This design was run with modified .lib files in place of the original ASAP7 PDK's. Gate delays, capacitances and power were changed (see the excerpt below), so these are not the results of the original ASAP7. The PDK's .lef, .gds and wire RC files are unchanged.

===== src/rtl/mux4_rr_arbiter.sv =====
// Round-robin arbiter for a shared 4:1 mux channel: grants one requester at a time,
// drives the select and forwards its word downstream in bursts of at most MAX_BURST.
module mux4_rr_arbiter #(
    parameter int WIDTH     = 8,
    parameter int MAX_BURST = 4
) (
    input  logic                 clock,
    input  logic                 resetn,
    input  logic [3:0]           req,
    input  logic [4*WIDTH-1:0]   din,
    input  logic                 dout_ready,
    output logic [3:0]           gnt,
    output logic [1:0]           sel,
    output logic [WIDTH-1:0]     dout,
    output logic                 dout_valid,
    output logic                 busy,
    output logic                 fsm_state
);

    // Handshake: a word moves downstream in any cycle where dout_valid && dout_ready;
    // dout_valid follows the granted request, and dout holds while dout_ready is low.

    typedef enum logic {
        IDLE  = 1'b0,
        GRANT = 1'b1
    } state_t;

    localparam logic [3:0] LAST_BEAT = 4'(MAX_BURST - 1);

    state_t     state;
    state_t     state_nxt;
    logic [1:0] ptr;
    logic [3:0] cnt;
    logic [1:0] winner;
    logic       any_req;
    logic       xfer;
    logic       rel;

    // Scan from the farthest offset down so the offset closest to ptr wins.
    always_comb begin
        winner  = ptr;
        any_req = |req;
        for (int k = 3; k >= 0; k--) begin
            if (req[ptr + 2'(k)]) begin
                winner = ptr + 2'(k);
            end
        end
    end

    always_ff @(posedge clock) begin
        if (!resetn) begin
            state <= IDLE;
        end else begin
            state <= state_nxt;
        end
    end

    always_comb begin
        state_nxt = state;
        case (state)
            IDLE:    if (any_req) state_nxt = GRANT;
            GRANT:   if (rel)     state_nxt = IDLE;
            default: state_nxt = IDLE;
        endcase
    end

    always_comb begin
        busy       = (state == GRANT);
        fsm_state  = state;
        dout       = din[sel*WIDTH +: WIDTH];
        dout_valid = (state == GRANT) && req[sel];
        xfer       = dout_valid && dout_ready;
        rel        = (state == GRANT) && (!req[sel] || (xfer && cnt == LAST_BEAT));
    end

    // Grant bookkeeping; ptr moves only on release so idle cycles never skip anyone.
    always_ff @(posedge clock) begin
        if (!resetn) begin
            gnt <= 4'b0000;
            sel <= 2'd0;
            ptr <= 2'd0;
            cnt <= 4'd0;
        end else begin
            case (state)
                IDLE: begin
                    if (any_req) begin
                        gnt <= 4'b0001 << winner;
                        sel <= winner;
                        cnt <= 4'd0;
                    end
                end
                GRANT: begin
                    if (rel) begin
                        gnt <= 4'b0000;
                        cnt <= 4'd0;
                        ptr <= sel + 2'd1;
                    end else if (xfer) begin
                        cnt <= cnt + 4'd1;
                    end
                end
                default: begin
                    gnt <= 4'b0000;
                    cnt <= 4'd0;
                end
            endcase
        end
    end

endmodule


===== config.mk =====
export PLATFORM = asap7
export DESIGN_NAME = mux4_rr_arbiter
export DESIGN_NICKNAME = d
export VERILOG_FILES = /design/src/rtl/mux4_rr_arbiter.sv
export SDC_FILE = /design/constraint.sdc
export NUM_CORES = 1
export LEC_CHECK = 0
export ABC_AREA = 1
export BUFFER_PORTS_ARGS = -buffer_cell BUFx3_ASAP7_75t_R
export CORE_MARGIN = 1
export CORE_UTILIZATION = 40
export CORNER = WC
export CTS_BUF_LIST = BUFx2_ASAP7_75t_R BUFx4_ASAP7_75t_R BUFx8_ASAP7_75t_R
export DETAILED_ROUTE_END_ITERATION = 7
export PLACE_DENSITY = 0.77
export SYNTH_ARGS = -nofsm -noshare
export SYNTH_HDL_FRONTEND = slang
export SYNTH_SLANG_ARGS = --single-unit
export WC_NLDM_LIB_FILES = /design/modified/asap7sc7p5t_AO_RVT_SS_nldm_211120.lib /design/modified/asap7sc7p5t_INVBUF_RVT_SS_nldm_220122.lib /design/modified/asap7sc7p5t_OA_RVT_SS_nldm_211120.lib /design/modified/asap7sc7p5t_SIMPLE_RVT_SS_nldm_211120.lib /design/modified/asap7sc7p5t_SEQ_RVT_SS_nldm_220123.lib

===== constraint.sdc =====
# times in ps, capacitances in fF
create_clock -name clock -period 800 [get_ports clock]
set_input_delay 160 -clock clock [delete_from_list [all_inputs] [get_ports clock]]
set_output_delay 160 -clock clock [all_outputs]
set_load 1 [all_outputs]

===== asap7_excerpts/config.mk =====
# Excerpt of asap7/config.mk
# The design's config.mk overrides what is set with ?=.
export DONT_USE_CELLS          = *x1p*_ASAP7* *xp*_ASAP7*
export DONT_USE_CELLS          += SDF* ICG*
export PLACE_DENSITY ?= 0.60
export MIN_ROUTING_LAYER       ?= M2
export MIN_CLK_ROUTING_LAYER   ?= M4
export MAX_ROUTING_LAYER       ?= M7

===== asap7_excerpts/tech.lef =====
# Excerpt of asap7/lef/asap7_tech_1x_201209.lef
LAYER M1
  TYPE ROUTING ;
  DIRECTION VERTICAL ;
  PITCH 0.036 ;
  WIDTH 0.018 ;
END M1
LAYER M2
  TYPE ROUTING ;
  DIRECTION HORIZONTAL ;
  WIDTH 0.018 ;
  PITCH 0.045 0.036 ;
END M2
LAYER M3
  TYPE ROUTING ;
  DIRECTION VERTICAL ;
  PITCH 0.036 ;
  WIDTH 0.018 ;
END M3
LAYER M4
  TYPE ROUTING ;
  DIRECTION HORIZONTAL ;
  PITCH 0.048 ;
  WIDTH 0.024 ;
END M4
LAYER M5
  TYPE ROUTING ;
  DIRECTION VERTICAL ;
  PITCH 0.048 ;
  WIDTH 0.024 ;
END M5
LAYER M6
  TYPE ROUTING ;
  DIRECTION HORIZONTAL ;
  PITCH 0.064 ;
  WIDTH 0.032 ;
END M6
LAYER M7
  TYPE ROUTING ;
  DIRECTION VERTICAL ;
  PITCH 0.064 ;
  WIDTH 0.032 ;
  TYPE ROUTING ;
  DIRECTION VERTICAL ;
END M7
# Excerpt of asap7/lef/asap7sc7p5t_28_R_1x_220121a.lef
SITE asap7sc7p5t
  CLASS CORE ;
  SIZE 0.054 BY 0.270 ;
END asap7sc7p5t

===== asap7_excerpts/setRC.tcl =====
# Excerpt of asap7/setRC.tcl
# kohm/um and fF/um, for estimates until the routed wires are extracted.
set_layer_rc -layer M2 -resistance 4.62311E-02 -capacitance 1.84542E-01
set_layer_rc -layer M3 -resistance 3.63251E-02 -capacitance 1.53955E-01
set_layer_rc -layer M4 -resistance 2.03083E-02 -capacitance 1.89434E-01
set_layer_rc -layer M5 -resistance 1.93005E-02 -capacitance 1.71593E-01
set_layer_rc -layer M6 -resistance 1.18619E-02 -capacitance 1.76146E-01
set_layer_rc -layer M7 -resistance 1.25311E-02 -capacitance 1.47030E-01
set_wire_rc -signal -resistance 3.23151E-02 -capacitance 1.73323E-01
set_wire_rc -clock -resistance 5.13971E-02 -capacitance 1.44549E-01

===== asap7_excerpts/modified/cells.lib =====
/* modified .lib: these are not the original PDK's values */
/* Excerpt of the modified library that the flow read. It holds, for a selection of cell families,
   the type with the most instances after synthesis of the first run. Some cells of the worst setup
   path after synthesis of the first run are included. Delay tables are given for some arcs of that
   path, cut to the rows and columns near its slews and loads. Further tables are examples, with
   their first few index points only. All files have the units and conditions of the first. Other
   cells, attributes and tables are omitted. */
/* /design/modified/asap7sc7p5t_AO_RVT_SS_nldm_211120.lib (modified) */
library (asap7sc7p5t_AO_RVT_SS_nldm_211120) {
  delay_model : table_lookup;
  capacitive_load_unit (1,ff);
  leakage_power_unit : "1pW";
  time_unit : "1ps";
  voltage_unit : "1V";
  nom_voltage : 0.63;
  lu_table_template (delay_template_7x7_x1) {
    variable_1 : input_net_transition;
    variable_2 : total_output_net_capacitance;
  }
  power_lut_template (power_template_7x7_x1) {
    variable_1 : input_transition_time;
    variable_2 : total_output_net_capacitance;
  }
  cell (AO21x1_ASAP7_75t_R) {
    area : 0.08748;
    leakage_power () {
      value : 941.386;
    }
    pin (Y) {
      direction : output;
      function : "(A1 * A2) + (B)";
      timing () {
        related_pin : "A1";
        timing_sense : positive_unate;
        timing_type : combinational;
        cell_rise (delay_template_7x7_x1) {
          index_1 ("5, 10, 20");
          index_2 ("0.72, 1.44");
          values ( \
            "24.5304, 29.7503", \
            "25.7857, 31.0087", \
            "28.2136, 33.4025" \
          );
        }
      }
      internal_power () {
        related_pin : "B";
        when : "(!A1 * !A2)";
        rise_power (power_template_7x7_x1) {
          index_1 ("5, 10, 20");
          index_2 ("0.72, 1.44");
          values ( \
            "0.0602742, 0.0622515", \
            "0.0585283, 0.060582", \
            "0.0553182, 0.0571353" \
          );
        }
      }
    }
    pin (A1) {
      direction : input;
      capacitance : 0.519651;
    }
    pin (A2) {
      direction : input;
      capacitance : 0.533535;
    }
    pin (B) {
      direction : input;
      capacitance : 0.534432;
    }
  }
}
/* /design/modified/asap7sc7p5t_INVBUF_RVT_SS_nldm_220122.lib (modified) */
library (asap7sc7p5t_INVBUF_RVT_SS_nldm_211120) {
  lu_table_template (delay_template_7x7_x1) {
    variable_1 : input_net_transition;
    variable_2 : total_output_net_capacitance;
  }
  cell (BUFx2_ASAP7_75t_R) {
    area : 0.0729;
    leakage_power () {
      value : 2036.77;
    }
    pin (Y) {
      direction : output;
      function : "A";
      timing () {
        related_pin : "A";
        timing_sense : positive_unate;
        timing_type : combinational;
        cell_rise (delay_template_7x7_x1) {
          index_1 ("5, 10, 20");
          index_2 ("1.44, 2.88");
          values ( \
            "16.8409, 20.4963", \
            "18.1499, 21.8217", \
            "20.6289, 24.2676" \
          );
        }
      }
    }
    pin (A) {
      direction : input;
      capacitance : 0.552085;
    }
  }
  cell (INVx1_ASAP7_75t_R) {
    area : 0.04374;
    leakage_power () {
      value : 480.867;
    }
    pin (Y) {
      direction : output;
      function : "!A";
      timing () {
        related_pin : "A";
        timing_sense : negative_unate;
        timing_type : combinational;
        cell_fall (delay_template_7x7_x1) {
          index_1 ("5, 10");
          index_2 ("1.44, 2.88");
          values ( \
            "11.5233, 18.4239", \
            "13.3402, 20.3063" \
          );
        }
      }
    }
    pin (A) {
      direction : input;
      capacitance : 0.677156;
    }
  }
}
/* /design/modified/asap7sc7p5t_OA_RVT_SS_nldm_211120.lib (modified) */
library (asap7sc7p5t_OA_RVT_SS_nldm_211120) {
  lu_table_template (delay_template_7x7_x1) {
    variable_1 : input_net_transition;
    variable_2 : total_output_net_capacitance;
  }
  cell (OA211x2_ASAP7_75t_R) {
    area : 0.11664;
    leakage_power () {
      value : 1705.99;
    }
    pin (Y) {
      direction : output;
      function : "(A1 * B * C) + (A2 * B * C)";
      timing () {
        related_pin : "A1";
        timing_sense : positive_unate;
        timing_type : combinational;
        cell_rise (delay_template_7x7_x1) {
          index_1 ("5, 10");
          index_2 ("1.44, 2.88, 5.76");
          values ( \
            "37.4556, 43.9148, 54.7271", \
            "38.8292, 45.2726, 56.098" \
          );
        }
      }
    }
    pin (A1) {
      direction : input;
      capacitance : 0.574698;
    }
    pin (A2) {
      direction : input;
      capacitance : 0.611382;
    }
    pin (B) {
      direction : input;
      capacitance : 0.463476;
    }
    pin (C) {
      direction : input;
      capacitance : 0.476448;
    }
  }
}
/* /design/modified/asap7sc7p5t_SIMPLE_RVT_SS_nldm_211120.lib (modified) */
library (asap7sc7p5t_SIMPLE_RVT_SS_nldm_211120) {
  lu_table_template (delay_template_7x7_x1) {
    variable_1 : input_net_transition;
    variable_2 : total_output_net_capacitance;
  }
  power_lut_template (power_template_7x7_x1) {
    variable_1 : input_transition_time;
    variable_2 : total_output_net_capacitance;
  }
  cell (AND2x2_ASAP7_75t_R) {
    area : 0.08748;
    leakage_power () {
      value : 1535.75;
    }
    pin (Y) {
      direction : output;
      function : "(A * B)";
      timing () {
        related_pin : "B";
        timing_sense : positive_unate;
        timing_type : combinational;
        cell_fall (delay_template_7x7_x1) {
          index_1 ("10, 20");
          index_2 ("1.44, 2.88, 5.76");
          values ( \
            "22.6001, 26.1274, 32.0975", \
            "25.2814, 28.807, 34.7908" \
          );
        }
      }
    }
    pin (A) {
      direction : input;
      capacitance : 0.447496;
    }
    pin (B) {
      direction : input;
      capacitance : 0.490388;
    }
  }
  cell (AND2x4_ASAP7_75t_R) {
    area : 0.1458;
    pin (Y) {
      direction : output;
      function : "(A * B)";
      timing () {
        related_pin : "B";
        timing_sense : positive_unate;
        timing_type : combinational;
        cell_rise (delay_template_7x7_x1) {
          index_1 ("20, 40");
          index_2 ("2.88, 5.76");
          values ( \
            "23.7808, 27.9836", \
            "28.4014, 32.596" \
          );
        }
      }
    }
    pin (A) {
      direction : input;
      capacitance : 0.952813;
    }
    pin (B) {
      direction : input;
      capacitance : 0.914873;
    }
  }
  cell (NAND2x1_ASAP7_75t_R) {
    area : 0.08748;
    leakage_power () {
      value : 856.716;
    }
    pin (Y) {
      direction : output;
      function : "(!A) + (!B)";
      internal_power () {
        related_pin : "B";
        rise_power (power_template_7x7_x1) {
          index_1 ("5, 10, 20");
          index_2 ("0.72, 1.44, 2.88");
          values ( \
            "0.171866, 0.177241, 0.181152", \
            "0.164807, 0.171538, 0.1762", \
            "0.159326, 0.162957, 0.169753" \
          );
        }
      }
    }
    pin (A) {
      direction : input;
      capacitance : 1.05438;
    }
    pin (B) {
      direction : input;
      capacitance : 1.05387;
    }
  }
  cell (NAND2x2_ASAP7_75t_R) {
    area : 0.1458;
    pin (Y) {
      direction : output;
      function : "(!A) + (!B)";
      timing () {
        related_pin : "A";
        timing_sense : negative_unate;
        timing_type : combinational;
        cell_rise (delay_template_7x7_x1) {
          index_1 ("5, 10, 20, 40");
          index_2 ("1.44, 2.88, 5.76");
          values ( \
            "11.983, 15.7926, 23.3022", \
            "13.2602, 17.1286, 24.6671", \
            "16.1258, 19.9547, 27.4698", \
            "21.5286, 25.9435, 33.629" \
          );
        }
      }
    }
    pin (A) {
      direction : input;
      capacitance : 2.04199;
    }
    pin (B) {
      direction : input;
      capacitance : 2.17848;
    }
  }
  cell (NOR2x1_ASAP7_75t_R) {
    area : 0.08748;
    leakage_power () {
      value : 1203.75;
    }
    pin (Y) {
      direction : output;
      function : "(!A * !B)";
      timing () {
        related_pin : "A";
        timing_sense : negative_unate;
        timing_type : combinational;
        cell_rise (delay_template_7x7_x1) {
          index_1 ("5, 10");
          index_2 ("0.72, 1.44, 2.88");
          values ( \
            "12.4108, 16.5494, 24.7362", \
            "13.8634, 18.0326, 26.2531" \
          );
        }
      }
    }
    pin (A) {
      direction : input;
      capacitance : 1.19406;
    }
    pin (B) {
      direction : input;
      capacitance : 1.21368;
    }
  }
  cell (OR3x1_ASAP7_75t_R) {
    area : 0.08748;
    leakage_power () {
      value : 745.079;
    }
    pin (Y) {
      direction : output;
      function : "(A) + (B) + (C)";
      timing () {
        related_pin : "A";
        timing_sense : positive_unate;
        timing_type : combinational;
        cell_fall (delay_template_7x7_x1) {
          index_1 ("5, 10");
          index_2 ("1.44, 2.88, 5.76");
          values ( \
            "28.8444, 34.5368, 44.3037", \
            "29.3196, 35.0109, 44.7691" \
          );
        }
      }
    }
    pin (A) {
      direction : input;
      capacitance : 0.593113;
    }
    pin (B) {
      direction : input;
      capacitance : 0.551775;
    }
    pin (C) {
      direction : input;
      capacitance : 0.552338;
    }
  }
  cell (XOR2x2_ASAP7_75t_R) {
    area : 0.16038;
    leakage_power () {
      value : 1876.17;
    }
    pin (Y) {
      direction : output;
      function : "(A * !B) + (!A * B)";
      timing () {
        related_pin : "A";
        timing_sense : positive_unate;
        timing_type : combinational;
        when : "!B";
        cell_rise (delay_template_7x7_x1) {
          index_1 ("5, 10");
          index_2 ("1.44, 2.88");
          values ( \
            "28.833, 34.1623", \
            "30.1043, 35.4223" \
          );
        }
      }
    }
    pin (A) {
      direction : input;
      capacitance : 0.915035;
    }
    pin (B) {
      direction : input;
      capacitance : 0.973248;
    }
  }
}
/* /design/modified/asap7sc7p5t_SEQ_RVT_SS_nldm_220123.lib (modified) */
library (asap7sc7p5t_SEQ_RVT_SS_nldm_220123) {
  lu_table_template (delay_template_7x7) {
    variable_1 : input_net_transition;
    variable_2 : total_output_net_capacitance;
  }
  power_lut_template (passive_power_template_7x1) {
    variable_1 : input_transition_time;
  }
  cell (DFFHQNx1_ASAP7_75t_R) {
    area : 0.2916;
    leakage_power () {
      value : 3588.99;
    }
    pin (QN) {
      direction : output;
      function : "IQN";
      timing () {
        related_pin : "CLK";
        timing_sense : non_unate;
        timing_type : rising_edge;
        cell_rise (delay_template_7x7) {
          index_1 ("5, 10, 20");
          index_2 ("0.72, 1.44");
          values ( \
            "55.1148, 61.2278", \
            "56.5604, 62.6692", \
            "59.5046, 65.6094" \
          );
        }
      }
    }
    pin (CLK) {
      direction : input;
      capacitance : 0.428772;
      internal_power () {
        when : "(!D * !QN)";
        fall_power (passive_power_template_7x1) {
          index_1 ("5, 10, 20");
          values ( \
            "0.34299, 0.341391, 0.338278" \
          );
        }
      }
    }
    pin (D) {
      direction : input;
      capacitance : 0.503737;
    }
    ff (IQN,IQNN) {
      clocked_on : "CLK";
      next_state : "!D";
    }
  }
}

The following results are with the modified .lib, not the original.
# The excerpt's cells in the synthesized netlist of the first run
synth_cell_usage:
  columns: ["cell", "n", "area_um2"]
  rows:
  - ["AO21x1", 35, 3.062]
  - ["NAND2x1", 33, 2.887]
  - ["INVx1", 19, 0.831]
  - ["AND2x2", 14, 1.225]
  - ["DFFHQNx1", 13, 3.791]
  - ["NAND2x2", 7, 1.021]
  - ["NOR2x1", 5, 0.437]
  - ["BUFx2", 5, 0.364]
  - ["XOR2x2", 3, 0.481]
  - ["AND2x4", 3, 0.437]
  - ["OR3x1", 3, 0.262]
  - ["OA211x2", 2, 0.233]
  - ["other types (16)", 38, 4.709]
  - ["all cells", 180, 19.741]

# Slew, load and delay along the worst setup path after synthesis of the first run
# No wires, ideal clock.
synth_launch:
  kind: "input-to-output"
  input_arrival_ps: 160.0
synth_arcs:
  columns: ["cell", "arc", "edges", "in_slew_ps", "load_fF", "arc_delay_ps"]
  rows:
  - ["INVx1", "A->Y", "rise->fall", 0.0, 1.54, 10.2]
  - ["AND2x2", "B->Y", "fall->fall", 17.4, 0.59, 22.5]
  - ["OR3x1", "A->Y", "fall->fall", 9.4, 1.97, 31.4]
  - ["NAND2x2", "A->Y", "fall->rise", 19.7, 1.97, 17.4]
  - ["AND2x4", "B->Y", "rise->rise", 20.5, 2.57, 23.5]
synth_path_end:
  t_arrival_ps: 265.0
  required_time_ps: 640.0
  setup_slack_ps: 375.0

The following results are with the modified .lib, not the original.
==> flow_summary_export.csv, run 1 <==
group,metric,value,unit
outcome,status,"complete, no violations",
setup_path,r2r_start,"ptr[0]",
cells_and_area,sequential_cell_area,3.791,µm²
clock_tree,ctsResizeCount,0,
sta,max-slew-margin-rel,0.3683,
sta,hold_slack,84.50,ps
grt,grt_pass1_wl,633,µm
sta,tns,0,ps
setup_path,cp-start-kind,"register",
route,drc,0,
sta,finClkSkew,2.915,ps
sta,postLayoutSetupSlackWorst,230.9,ps
route,route.detailed.wl_per_inst,1.355,µm
setup_path,cp_slowest_cell,"DFFHQNx1",
clock_tree,cts_buffers,3,
grt,grtUsagem2,0.1216,
grt,busiest_layer,"M2",
clock_tree,htree_levels,1,
power,ir_drop,0.0008019,V
sta,rsz0062_at_grt,"no",
setup_path,rr_endpoint,"gnt[1]",
setup_path,reg2reg_depth,10,
die,core_area,47.02,µm²
setup_path,path_class,"reg -> out",
clock_tree,cts_setup_buffers,0,
synthesis,synth_fp_nets,219,
setup_path,cp-startpoint,"sel[1]",
route,dr.pass1.iters,2,
die,die-area,81.45,µm²
sta,fin_crit,569.1,ps
cells_and_area,diodes,0,
clock_tree,cts_root_buf,"BUFx2",
setup_path,crit_path_cell_trace,"INVx1, AO21x1, AND2x2, BUFx3",
placement,dp_hpwl,324.5,µm
placement,portBuffers,55,
grt,use_m4,0.02396,
clock_tree,cts_tree,"done",
grt,grt_pass1_vias,1581,
synthesis,synth_cell_types,28,
die,die_w,9.025,µm
clock_tree,clkSlewWorstSetupHoldPaths,25,ps
cells_and_area,final_nets,272,
clock_tree,max-clock-path-buffers,2,
cells_and_area,multi_input_area,14.04,µm²
route,drtIter0Drc,17,
synthesis,synth_top_area_share,0.1920,
clock_tree,clock-sinks,13,
synthesis,synth-seq-cells,13,
placement,placed_cells,278,
sta,setup_violations,0,
route,num_vias,1595,
placement,place.gp.congestion,0.5435,
power,leakagePower,255.5,nW
setup_path,arrival,409,ps
setup_path,cp-end-kind,"primary output",
clock_tree,ctsHoldBuffers,0,
synthesis,syn-cell-area,19.74,µm²
sta,hold_viol,0,
cells_and_area,syn_to_final_growth,29.47,%
worst_hold_path,hp-class,"reg -> reg",
synthesis,syn_avg_cell_area,0.1097,µm²
die,start_util,0.4198,
clock_tree,clk_latency,41,ps
cells_and_area,final_cell_count_no_fill,282,
setup_path,r2r_setup_slack,387,ps
die,ios,56,
synthesis,ys_seq_area_frac,0.1920,
cells_and_area,layout-drive-gt1-share,0.4138,
placement,post-place-ws,274.8,ps
sta,final.period_utilization,0.7113,
grt,grt_use_m3,0.1152,
synthesis,ys_warn_count,1,
grt,grt_max_degree,24,
setup_path,endpoint,"dout[0]",
die,rows,25,
synthesis,yosys.area.top_type,"DFFHQNx1",
route,viasPerCell,5.656,
setup_path,cp_slowest_stage_delay,143,ps
grt,grt_overflow,0,
route,drtAntennaViolNets,0,
synthesis,synth_cells,180,
die,dieHeight,9.025,µm
setup_path,critPathRequiredTime,640,ps
cells_and_area,fillers,294,
synthesis,yosys-top-cells-area,"DFFHQNx1, AO21x1, NAND2x1, AOI21x1, AND2x2",
grt,grt.total_usage,0.05928,
sta,fmax,1757,MHz
route,wl,382,µm
setup_path,cp_max_fo,23,
sta,drv_slew,0,
power,power.density,3138,nW/µm²
run,drv_cap,0,
sta,tightest_slew,202.1,ps
cells_and_area,final_util,0.5436,
## final cells by class
cell class              count  area share
repair buffers             55      0.1882
inverters                  23     0.04564
multi-input cells         137      0.5493
flip-flops and latches     13      0.1483
clock buffers               4     0.01141
well taps                  50     0.05705
## cells by family (layout without fill, tap and decap cells)
family                    after synthesis  after routing  synth area share
buffers and inverters                  30             82           0.09675
DFF                                    13             13            0.1920
xor gates and xnor gates                4              4           0.03323
and+or+nand+nor                        83             83            0.4313
AOI/OAI and AO/OA                      50             50            0.2467
## cells in the mapped netlist, drive strengths merged
master,instances
NAND2,40
AO21,35
INV,23
AND2,17
DFFHQN,13
AOI21,11
BUF,7
AND3,6
NAND3,6
NOR2,6
XOR2,4
OR3,3
OA211,2
OR2,2
OR4,2
AOI211,1
OAI21,1
OR5,1
## registers in the layout (all words and copies together) (netlist names)
register,cells
gnt,4
sel,2
busy,1
ptr,2
cnt,4
## layout by cell type, fill, tap and decap left out, types with 3 or more instances in the layout
cell	instances
AND2x2	14
NOR2x1	5
DFFHQNx1	13
AND3x1	5
AND2x4	3
NAND3x1	6
BUFx3	55
BUFx2	4
AO21x1	35
INVx1	19
AOI21x1	11
NAND2x1	33
XOR2x2	3
NAND2x2	7
OR3x1	3
## through the flow
stage / total power, W / instance area (µm²)
2_1_floorplan: 0.00006139 / 19.74
5_1_grt: 0.00008412 / 25.56
3_5_place_dp: 0.00007264 / 25.27
6_report: 0.00008021 / 25.56
4_1_cts: 0.00008106 / 25.56
3_3_place_gp: 0.00007239 / 25.27
## worst min-delay path by stage
stage | startpoint | end | slack (ps) | cells past startpoint
after floorplan | busy | cnt[3] | 80 | 2
after global placement | busy | cnt[3] | 84 | 2
after detailed placement | busy | cnt[3] | 84 | 2
after CTS | busy | cnt[3] | 84 | 2
after global routing | busy | cnt[3] | 89 | 2
final | busy | cnt[3] | 84 | 2
## layer usage
layer	part of all wire	vias to the layer above	wire length, µm
M7	0	-	0
M6	0	0	0
M5	0.11	0	41
M4	0.094	43	36
M3	0.43	85	163
M2	0.37	780	141
M1	-	687	-
## power breakdown
part           switching (W)   total (W)  leakage, nW  internal (W)
clock network     0.00000460  0.00000837         4.07    0.00000377
registers         0.00000493   0.0000191         39.5     0.0000141
logic              0.0000265   0.0000528          212     0.0000261
total              0.0000360   0.0000802          256     0.0000439
## critical path, delay by kind of cell (launching register included)
kind                   cells  cell delay [ps]
DFF                        1              143
AOI/OAI and AO/OA          1               59
buffers and inverters      2              138
and+or+nand+nor            1               24
Power figures use the tool's default switching activity.
==> run 2: changes to the inputs <==
--- a/config.mk
+++ b/config.mk
@@ -5,14 +5,14 @@
 export SDC_FILE = /design/constraint.sdc
 export NUM_CORES = 1
 export LEC_CHECK = 0
-export ABC_AREA = 1
+export ABC_AREA = 0
 export BUFFER_PORTS_ARGS = -buffer_cell BUFx3_ASAP7_75t_R
 export CORE_MARGIN = 1
 export CORE_UTILIZATION = 40
 export CORNER = WC
 export CTS_BUF_LIST = BUFx2_ASAP7_75t_R BUFx4_ASAP7_75t_R BUFx8_ASAP7_75t_R
 export DETAILED_ROUTE_END_ITERATION = 7
-export PLACE_DENSITY = 0.77
+export PLACE_DENSITY = 0.79
 export SYNTH_ARGS = -nofsm -noshare
 export SYNTH_HDL_FRONTEND = slang
 export SYNTH_SLANG_ARGS = --single-unit
==> constraint.sdc (replaced) <==
# times in ps, capacitances in fF
create_clock -name clock -period 540 [get_ports clock]
set_input_delay 108 -clock clock [delete_from_list [all_inputs] [get_ports clock]]
set_output_delay 108 -clock clock [all_outputs]
set_load 1 [all_outputs]
The following results are with the modified .lib, not the original.
==> run 2 against run 1 <==
Against the previous run:
- combinational power down 21%
- largest power group unchanged
- worst hold slack better by 4.9 ps
- routed wire length down 3.9%
- clock power up 53%
- non-clock buffer count up 3
==> flow_summary_export.csv, run 2 <==
group,metric,value,unit
outcome,status,"complete, no violations",
sta,max-slew-margin-rel,0.4919,
setup_path,crit_path_cell_trace,"INVx1, BUFx2, AO21x1, OR2x2, OA21x2, BUFx3",
synthesis,dominantRegCellSynth,"DFFHQNx1",
cells_and_area,fin_area,22.74,µm²
setup_path,cp_max_fo,16,
sta,setup_violations,0,
synthesis,synthArstFlopShare,0,
synthesis,synth-seq-cells,13,
clock_tree,cts_root_buf,"BUFx2",
clock_tree,clkSlewWorstSetupHoldPaths,25,ps
sta,tightest_slew,162.6,ps
route,drc,0,
synthesis,synth_cell_types,30,
die,rows,24,
cells_and_area,final_cell_mix,"BUFx3, AO21x1, AND2x2",
clock_tree,htree_levels,1,
sta,fmax,2266,MHz
clock_tree,cts_buffers,3,
grt,grt_overflow,0,
sta,final.period_utilization,0.8174,
power,leakagePower,238.6,nW
grt,grt_max_degree,20,
cells_and_area,final_nets,242,
synthesis,synth_cells,156,
synthesis,syn_avg_cell_area,0.1116,µm²
placement,post-place-ws,144.7,ps
route,drtIter0Drc,35,
synthesis,synth_fp_nets,195,
placement,dpl_cell_area,22.45,µm²
die,die-area,73.91,µm²
synthesis,netlist_top_cells_count,"AO21x1, AND2x2, INVx1",
die,core_area,42.34,µm²
grt,grt.total_usage,0.06243,
clock_tree,clock-sinks,13,
setup_path,cp_slowest_cell,"INVx1",
cells_and_area,final_common_cell,"BUFx3",
sta,hold_viol,0,
die,dieHeight,8.597,µm
synthesis,yosysMostFrequentCell,"AO21x1",
synthesis,ys_seq_area_frac,0.2178,
die,start_util,0.4112,
cells_and_area,diodes,0,
clock_tree,cts_setup_buffers,0,
route,route.detailed.wl_per_inst,1.468,µm
cells_and_area,fillers,248,
route,drtAntennaViolNets,0,
setup_path,arrival,333,ps
placement,portBuffers,55,
setup_path,cp_slowest_stage_delay,81,ps
route,wl,367,µm
die,ios,56,
sta,fin_crit,441.4,ps
synthesis,synth_top_area_share,0.2178,
route,viasPerCell,5.960,
placement,place.gp.congestion,0.4878,
setup_path,cp-start-kind,"register",
sta,postLayoutSetupSlackWorst,98.62,ps
route,dr.pass1.iters,2,
cells_and_area,top_regs,"cnt x4, gnt x4",
clock_tree,max-clock-path-buffers,2,
cells_and_area,syn_to_final_growth,30.65,%
synthesis,yosys-top-cells-area,"DFFHQNx1, AO21x1, AND2x2, OA21x2, INVx1",
worst_hold_path,hp-class,"reg -> reg",
synthesis,syn-cell-area,17.41,µm²
clock_tree,cts_tree,"done",
clock_tree,ctsHoldBuffers,0,
sta,tns,0,ps
sta,drv_slew,0,
run,drv_cap,0,
clock_tree,clk_latency,41,ps
route,num_vias,1490,
grt,grt_pass1_wl,607,µm
grt,grt_pass1_vias,1463,
placement,dp_hpwl,302.7,µm
clock_tree,ctsResizeCount,0,
setup_path,path_class,"reg -> out",
sta,finClkSkew,2.701,ps
power,ir_drop,0.0007531,V
setup_path,cp-end-kind,"primary output",
synthesis,ys_warn_count,1,
sta,rsz0062_at_grt,"no",
die,die_w,8.597,µm
synthesis,yosys.area.top_type,"DFFHQNx1",
cells_and_area,layout-drive-gt1-share,0.5842,
setup_path,critPathRequiredTime,432,ps
sta,hold_slack,89.40,ps
power,power.density,3336,nW/µm²
[run 2: changes by cell type in the layout (fill, tap and decap cells not counted), moves of 6 or more]
cell,change
AOI21x1,-8
OA21x2,+10
AO21x1,-12
OR2x2,+6
NAND2x1,-28
AND2x2,+8
NAND2x2,-7
NAND3x1,-6
[run 2: layout make-up]
cell class	instances	area [µm²]	share of cell area
Sequential cell	13	3.791	0.1667
Multi-Input combinational cell	110	11.47	0.5045
Inverter	17	0.7582	0.03333
Timing Repair Buffer	58	5.030	0.2212
Clock buffer	4	0.2916	0.01282
Tap cell	48	1.400	0.06154
[run 2: where the power goes]
part           total (W)  leakage (nW)  switching [W]  internal [W]
clock network  0.0000128          4.07     0.00000720    0.00000559
logic          0.0000416           195      0.0000178     0.0000236
registers      0.0000215          39.6     0.00000209     0.0000193
[run 2: critical path, delay by kind of cell, from the launching register on]
family / cells / cell delay (ps)
compound gates: 2 / 59
buf+inv: 3 / 148
flops: 1 / 66
simple gates: 1 / 17
[run 2: final timing paths]
path	slack [ps]	start	end	depth (start not counted)
max	99	sel[1]	dout[5]	6
min	89	gnt[0]	gnt[0]	2
max reg2reg	182	sel[0]	ptr[0]	6
min reg2reg	89	gnt[0]	gnt[0]	2
[run 2: kinds of logic after synthesis]
family	synth area share
AO/OA/AOI/OAI	0.3886
AND/OR/NAND/NOR	0.2521
flip-flops	0.2178
buffers and inverters	0.1231
XOR/XNOR	0.01843
[run 2: layer usage]
metal / wire, µm / part of all wire / GRT usage
M4: 21 / 0.057 / 0.01865
M6: 0 / 0 / 0
M5: 48 / 0.13 / 0.05345
M3: 161 / 0.44 / 0.1089
M2: 136 / 0.37 / 0.1276
M7: 0 / 0 / 0
[run 2: through the flow]
step / util / instances / power [W]
finish: 0.5372 / 250 / 0.00007588
floorplan: - / 156 / 0.00005255
CTS: 0.5372 / 250 / 0.00007638
global placement: 0.5303 / 246 / 0.00006365
detailed placement: 0.5303 / 246 / 0.00006399
global route: 0.5372 / 250 / 0.00007907
==> run 3: changes to the inputs <==
--- a/config.mk
+++ b/config.mk
@@ -5,14 +5,14 @@
 export SDC_FILE = /design/constraint.sdc
 export NUM_CORES = 1
 export LEC_CHECK = 0
-export ABC_AREA = 0
+export ABC_AREA = 1
 export BUFFER_PORTS_ARGS = -buffer_cell BUFx3_ASAP7_75t_R
 export CORE_MARGIN = 1
 export CORE_UTILIZATION = 40
 export CORNER = WC
 export CTS_BUF_LIST = BUFx2_ASAP7_75t_R BUFx4_ASAP7_75t_R BUFx8_ASAP7_75t_R
 export DETAILED_ROUTE_END_ITERATION = 7
-export PLACE_DENSITY = 0.79
+export PLACE_DENSITY = 0.77
 export SYNTH_ARGS = -nofsm -noshare
 export SYNTH_HDL_FRONTEND = slang
 export SYNTH_SLANG_ARGS = --single-unit
==> constraint.sdc (replaced) <==
# times in ps, capacitances in fF
create_clock -name clock -period 460 [get_ports clock]
set_input_delay 92 -clock clock [delete_from_list [all_inputs] [get_ports clock]]
set_output_delay 92 -clock clock [all_outputs]
set_load 1 [all_outputs]
The following results are with the modified .lib, not the original.
==> run 3 against run 2 <==
Against the previous run:
- count of clock-buffer cells in the layout unchanged
- die area increased by 10%
- critical path depth decreased by 1
- clock power increased by 15%
- worst hold slack got worse by 19 ps
- design area increased by 13%
- sequential share of layout area decreased by 2.0 points
- largest cell class unchanged
- global-route usage decreased by 0.069 points
- via count increased by 9.0%
- setup slack got worse by 55 ps
- core utilization increased by 1.1 points
- non-clock buffer count unchanged
==> flow_summary_export.csv, run 3 (synthesized netlist as in run 1, its figures left out) <==
group,metric,value,unit
setup_path,rr_endpoint,"gnt[2]",
setup_path,cp_slowest_stage_delay,119,ps
sta,tns,0,ps
clock_tree,clock-sinks,13,
cells_and_area,final_nets,275,
worst_hold_path,min_delay_path_depth,2,
route,dr_wl_m3,181,µm
sta,finClkSkew,2.804,ps
clock_tree,clkSlewWorstSetupHoldPaths,25,ps
sta,drv_slew,0,
die,ios,56,
worst_hold_path,whs_endpoint,"cnt[0]",
route,drc,0,
clock_tree,cts_root_buf,"BUFx2",
route,wl_m4,32,µm
setup_path,cp_slowest_cell,"DFFHQNx1",
route,viasPerCell,5.698,
setup_path,cp_max_fo,13,
sta,fin_crit,416.8,ps
grt,grt.total_usage,0.06175,
power,leakagePower,259.5,nW
setup_path,r2r_setup_slack,82,ps
worst_hold_path,hp-class,"in -> reg",
sta,hold_slack,69.97,ps
sta,setup_violations,0,
sta,final.period_utilization,0.9062,
clock_tree,cts_tree,"done",
sta,rsz0062_at_grt,"no",
placement,place.gp.congestion,0.5266,
setup_path,cp-end-kind,"primary output",
clock_tree,cts_setup_buffers,0,
worst_hold_path,hold_start,"resetn",
cells_and_area,layout-drive-gt1-share,0.4213,
route,wl,399,µm
grt,grt_pass1_vias,1607,
clock_tree,cts_buffers,3,
route,m2_length,149,µm
cells_and_area,syn_to_final_growth,30.58,%
grt,grt_overflow,0,
power,power.density,5464,nW/µm²
sta,fmax,2399,MHz
power,ir_drop,0.001041,V
setup_path,cp-start-kind,"register",
setup_path,r2r_start,"sel[0]",
setup_path,path_class,"reg -> out",
route,drtIter0Drc,18,
clock_tree,max-clock-path-buffers,2,
clock_tree,htree_levels,1,
placement,dp_hpwl,346.9,µm
die,die_w,9.025,µm
grt,grt_pass1_wl,653,µm
die,start_util,0.4198,
run,drv_cap,0,
die,rows,25,
cells_and_area,diodes,0,
cells_and_area,final_common_cell,"BUFx3",
die,die-area,81.45,µm²
cells_and_area,final_cell_mix,"BUFx3, AO21x1, NAND2x1",
setup_path,arrival,325,ps
outcome,status,"complete, no violations",
sta,tightest_slew,136.4,ps
grt,grt_max_degree,21,
clock_tree,ctsResizeCount,0,
clock_tree,ctsHoldBuffers,0,
sta,hold_viol,0,
setup_path,critPathRequiredTime,368,ps
die,dieHeight,9.025,µm
route,num_vias,1624,
route,route.detailed.wl_per_inst,1.400,µm
setup_path,crit_top_cell,"AO21x1",
placement,portBuffers,55,
sta,max-slew-margin-rel,0.5737,
cells_and_area,top_regs,"cnt x4, gnt x4",
setup_path,reg2reg_depth,9,
die,core_area,47.02,µm²
clock_tree,clk_latency,41,ps
route,dr.pass1.iters,3,
route,drtAntennaViolNets,0,
setup_path,crit_path_cell_trace,"INVx3, AO21x1, AO21x1, AND2x2, BUFx3",
-- run 3: layout make-up --
| type | count | area [µm²] |
|---|---|---|
| fill | 262 | 21.24 |
| multi-input combinational | 137 | 14.04 |
| timing repair buffer | 58 | 5.030 |
| sequential | 13 | 3.791 |
| tap | 50 | 1.458 |
| inverter | 23 | 1.166 |
| clock buffer | 4 | 0.2916 |
-- run 3: worst max path at each step --
stage                     slack (ps)  endpoint  cells past startpoint    from
after detailed placement          86    gnt[2]                      9  sel[0]
after CTS                         43   dout[0]                      5  sel[0]
after global placement            88    gnt[2]                      9  sel[0]
final                             43   dout[1]                      5  sel[0]
after global routing              32   dout[1]                      5  sel[0]
after floorplan                  124   dout[6]                      5  sel[1]
-- run 3: critical path, delay by kind of cell (launching register included) --
family	cells	cell delay (ps)
AOI/OAI and AO/OA	2	76
buffers and inverters	2	65
DFF	1	119
and+or+nand+nor	1	22
-- run 3: metrics by stage --
stage	utilization	setup slack, ps	cell area (µm²)	total power, W	cells
global placement	0.5420	88.44	25.49	0.0001271	281
detailed placement	0.5420	86.34	25.49	0.0001276	281
floorplan	-	123.7	19.74	0.0001066	180
CTS	0.5482	43.01	25.78	0.0001423	285
global route	0.5482	32.40	25.78	0.0001472	285
finish	0.5482	43.15	25.78	0.0001408	285
-- run 3: power breakdown --
group | total (W) | internal [W] | switching, W
combinational | 0.0000970 | 0.0000458 | 0.0000510
clock | 0.0000147 | 0.00000656 | 0.00000817
sequential | 0.0000291 | 0.0000245 | 0.00000456
-- run 3: routing by layer --
layer,share of wire,vias to the layer above,GRT usage
M5,0.090,0,0.02726
M4,0.080,37,0.02240
M7,0,-,0
M6,0,0,0
M1,-,694,-
M3,0.45,77,0.1216
M2,0.37,816,0.1295
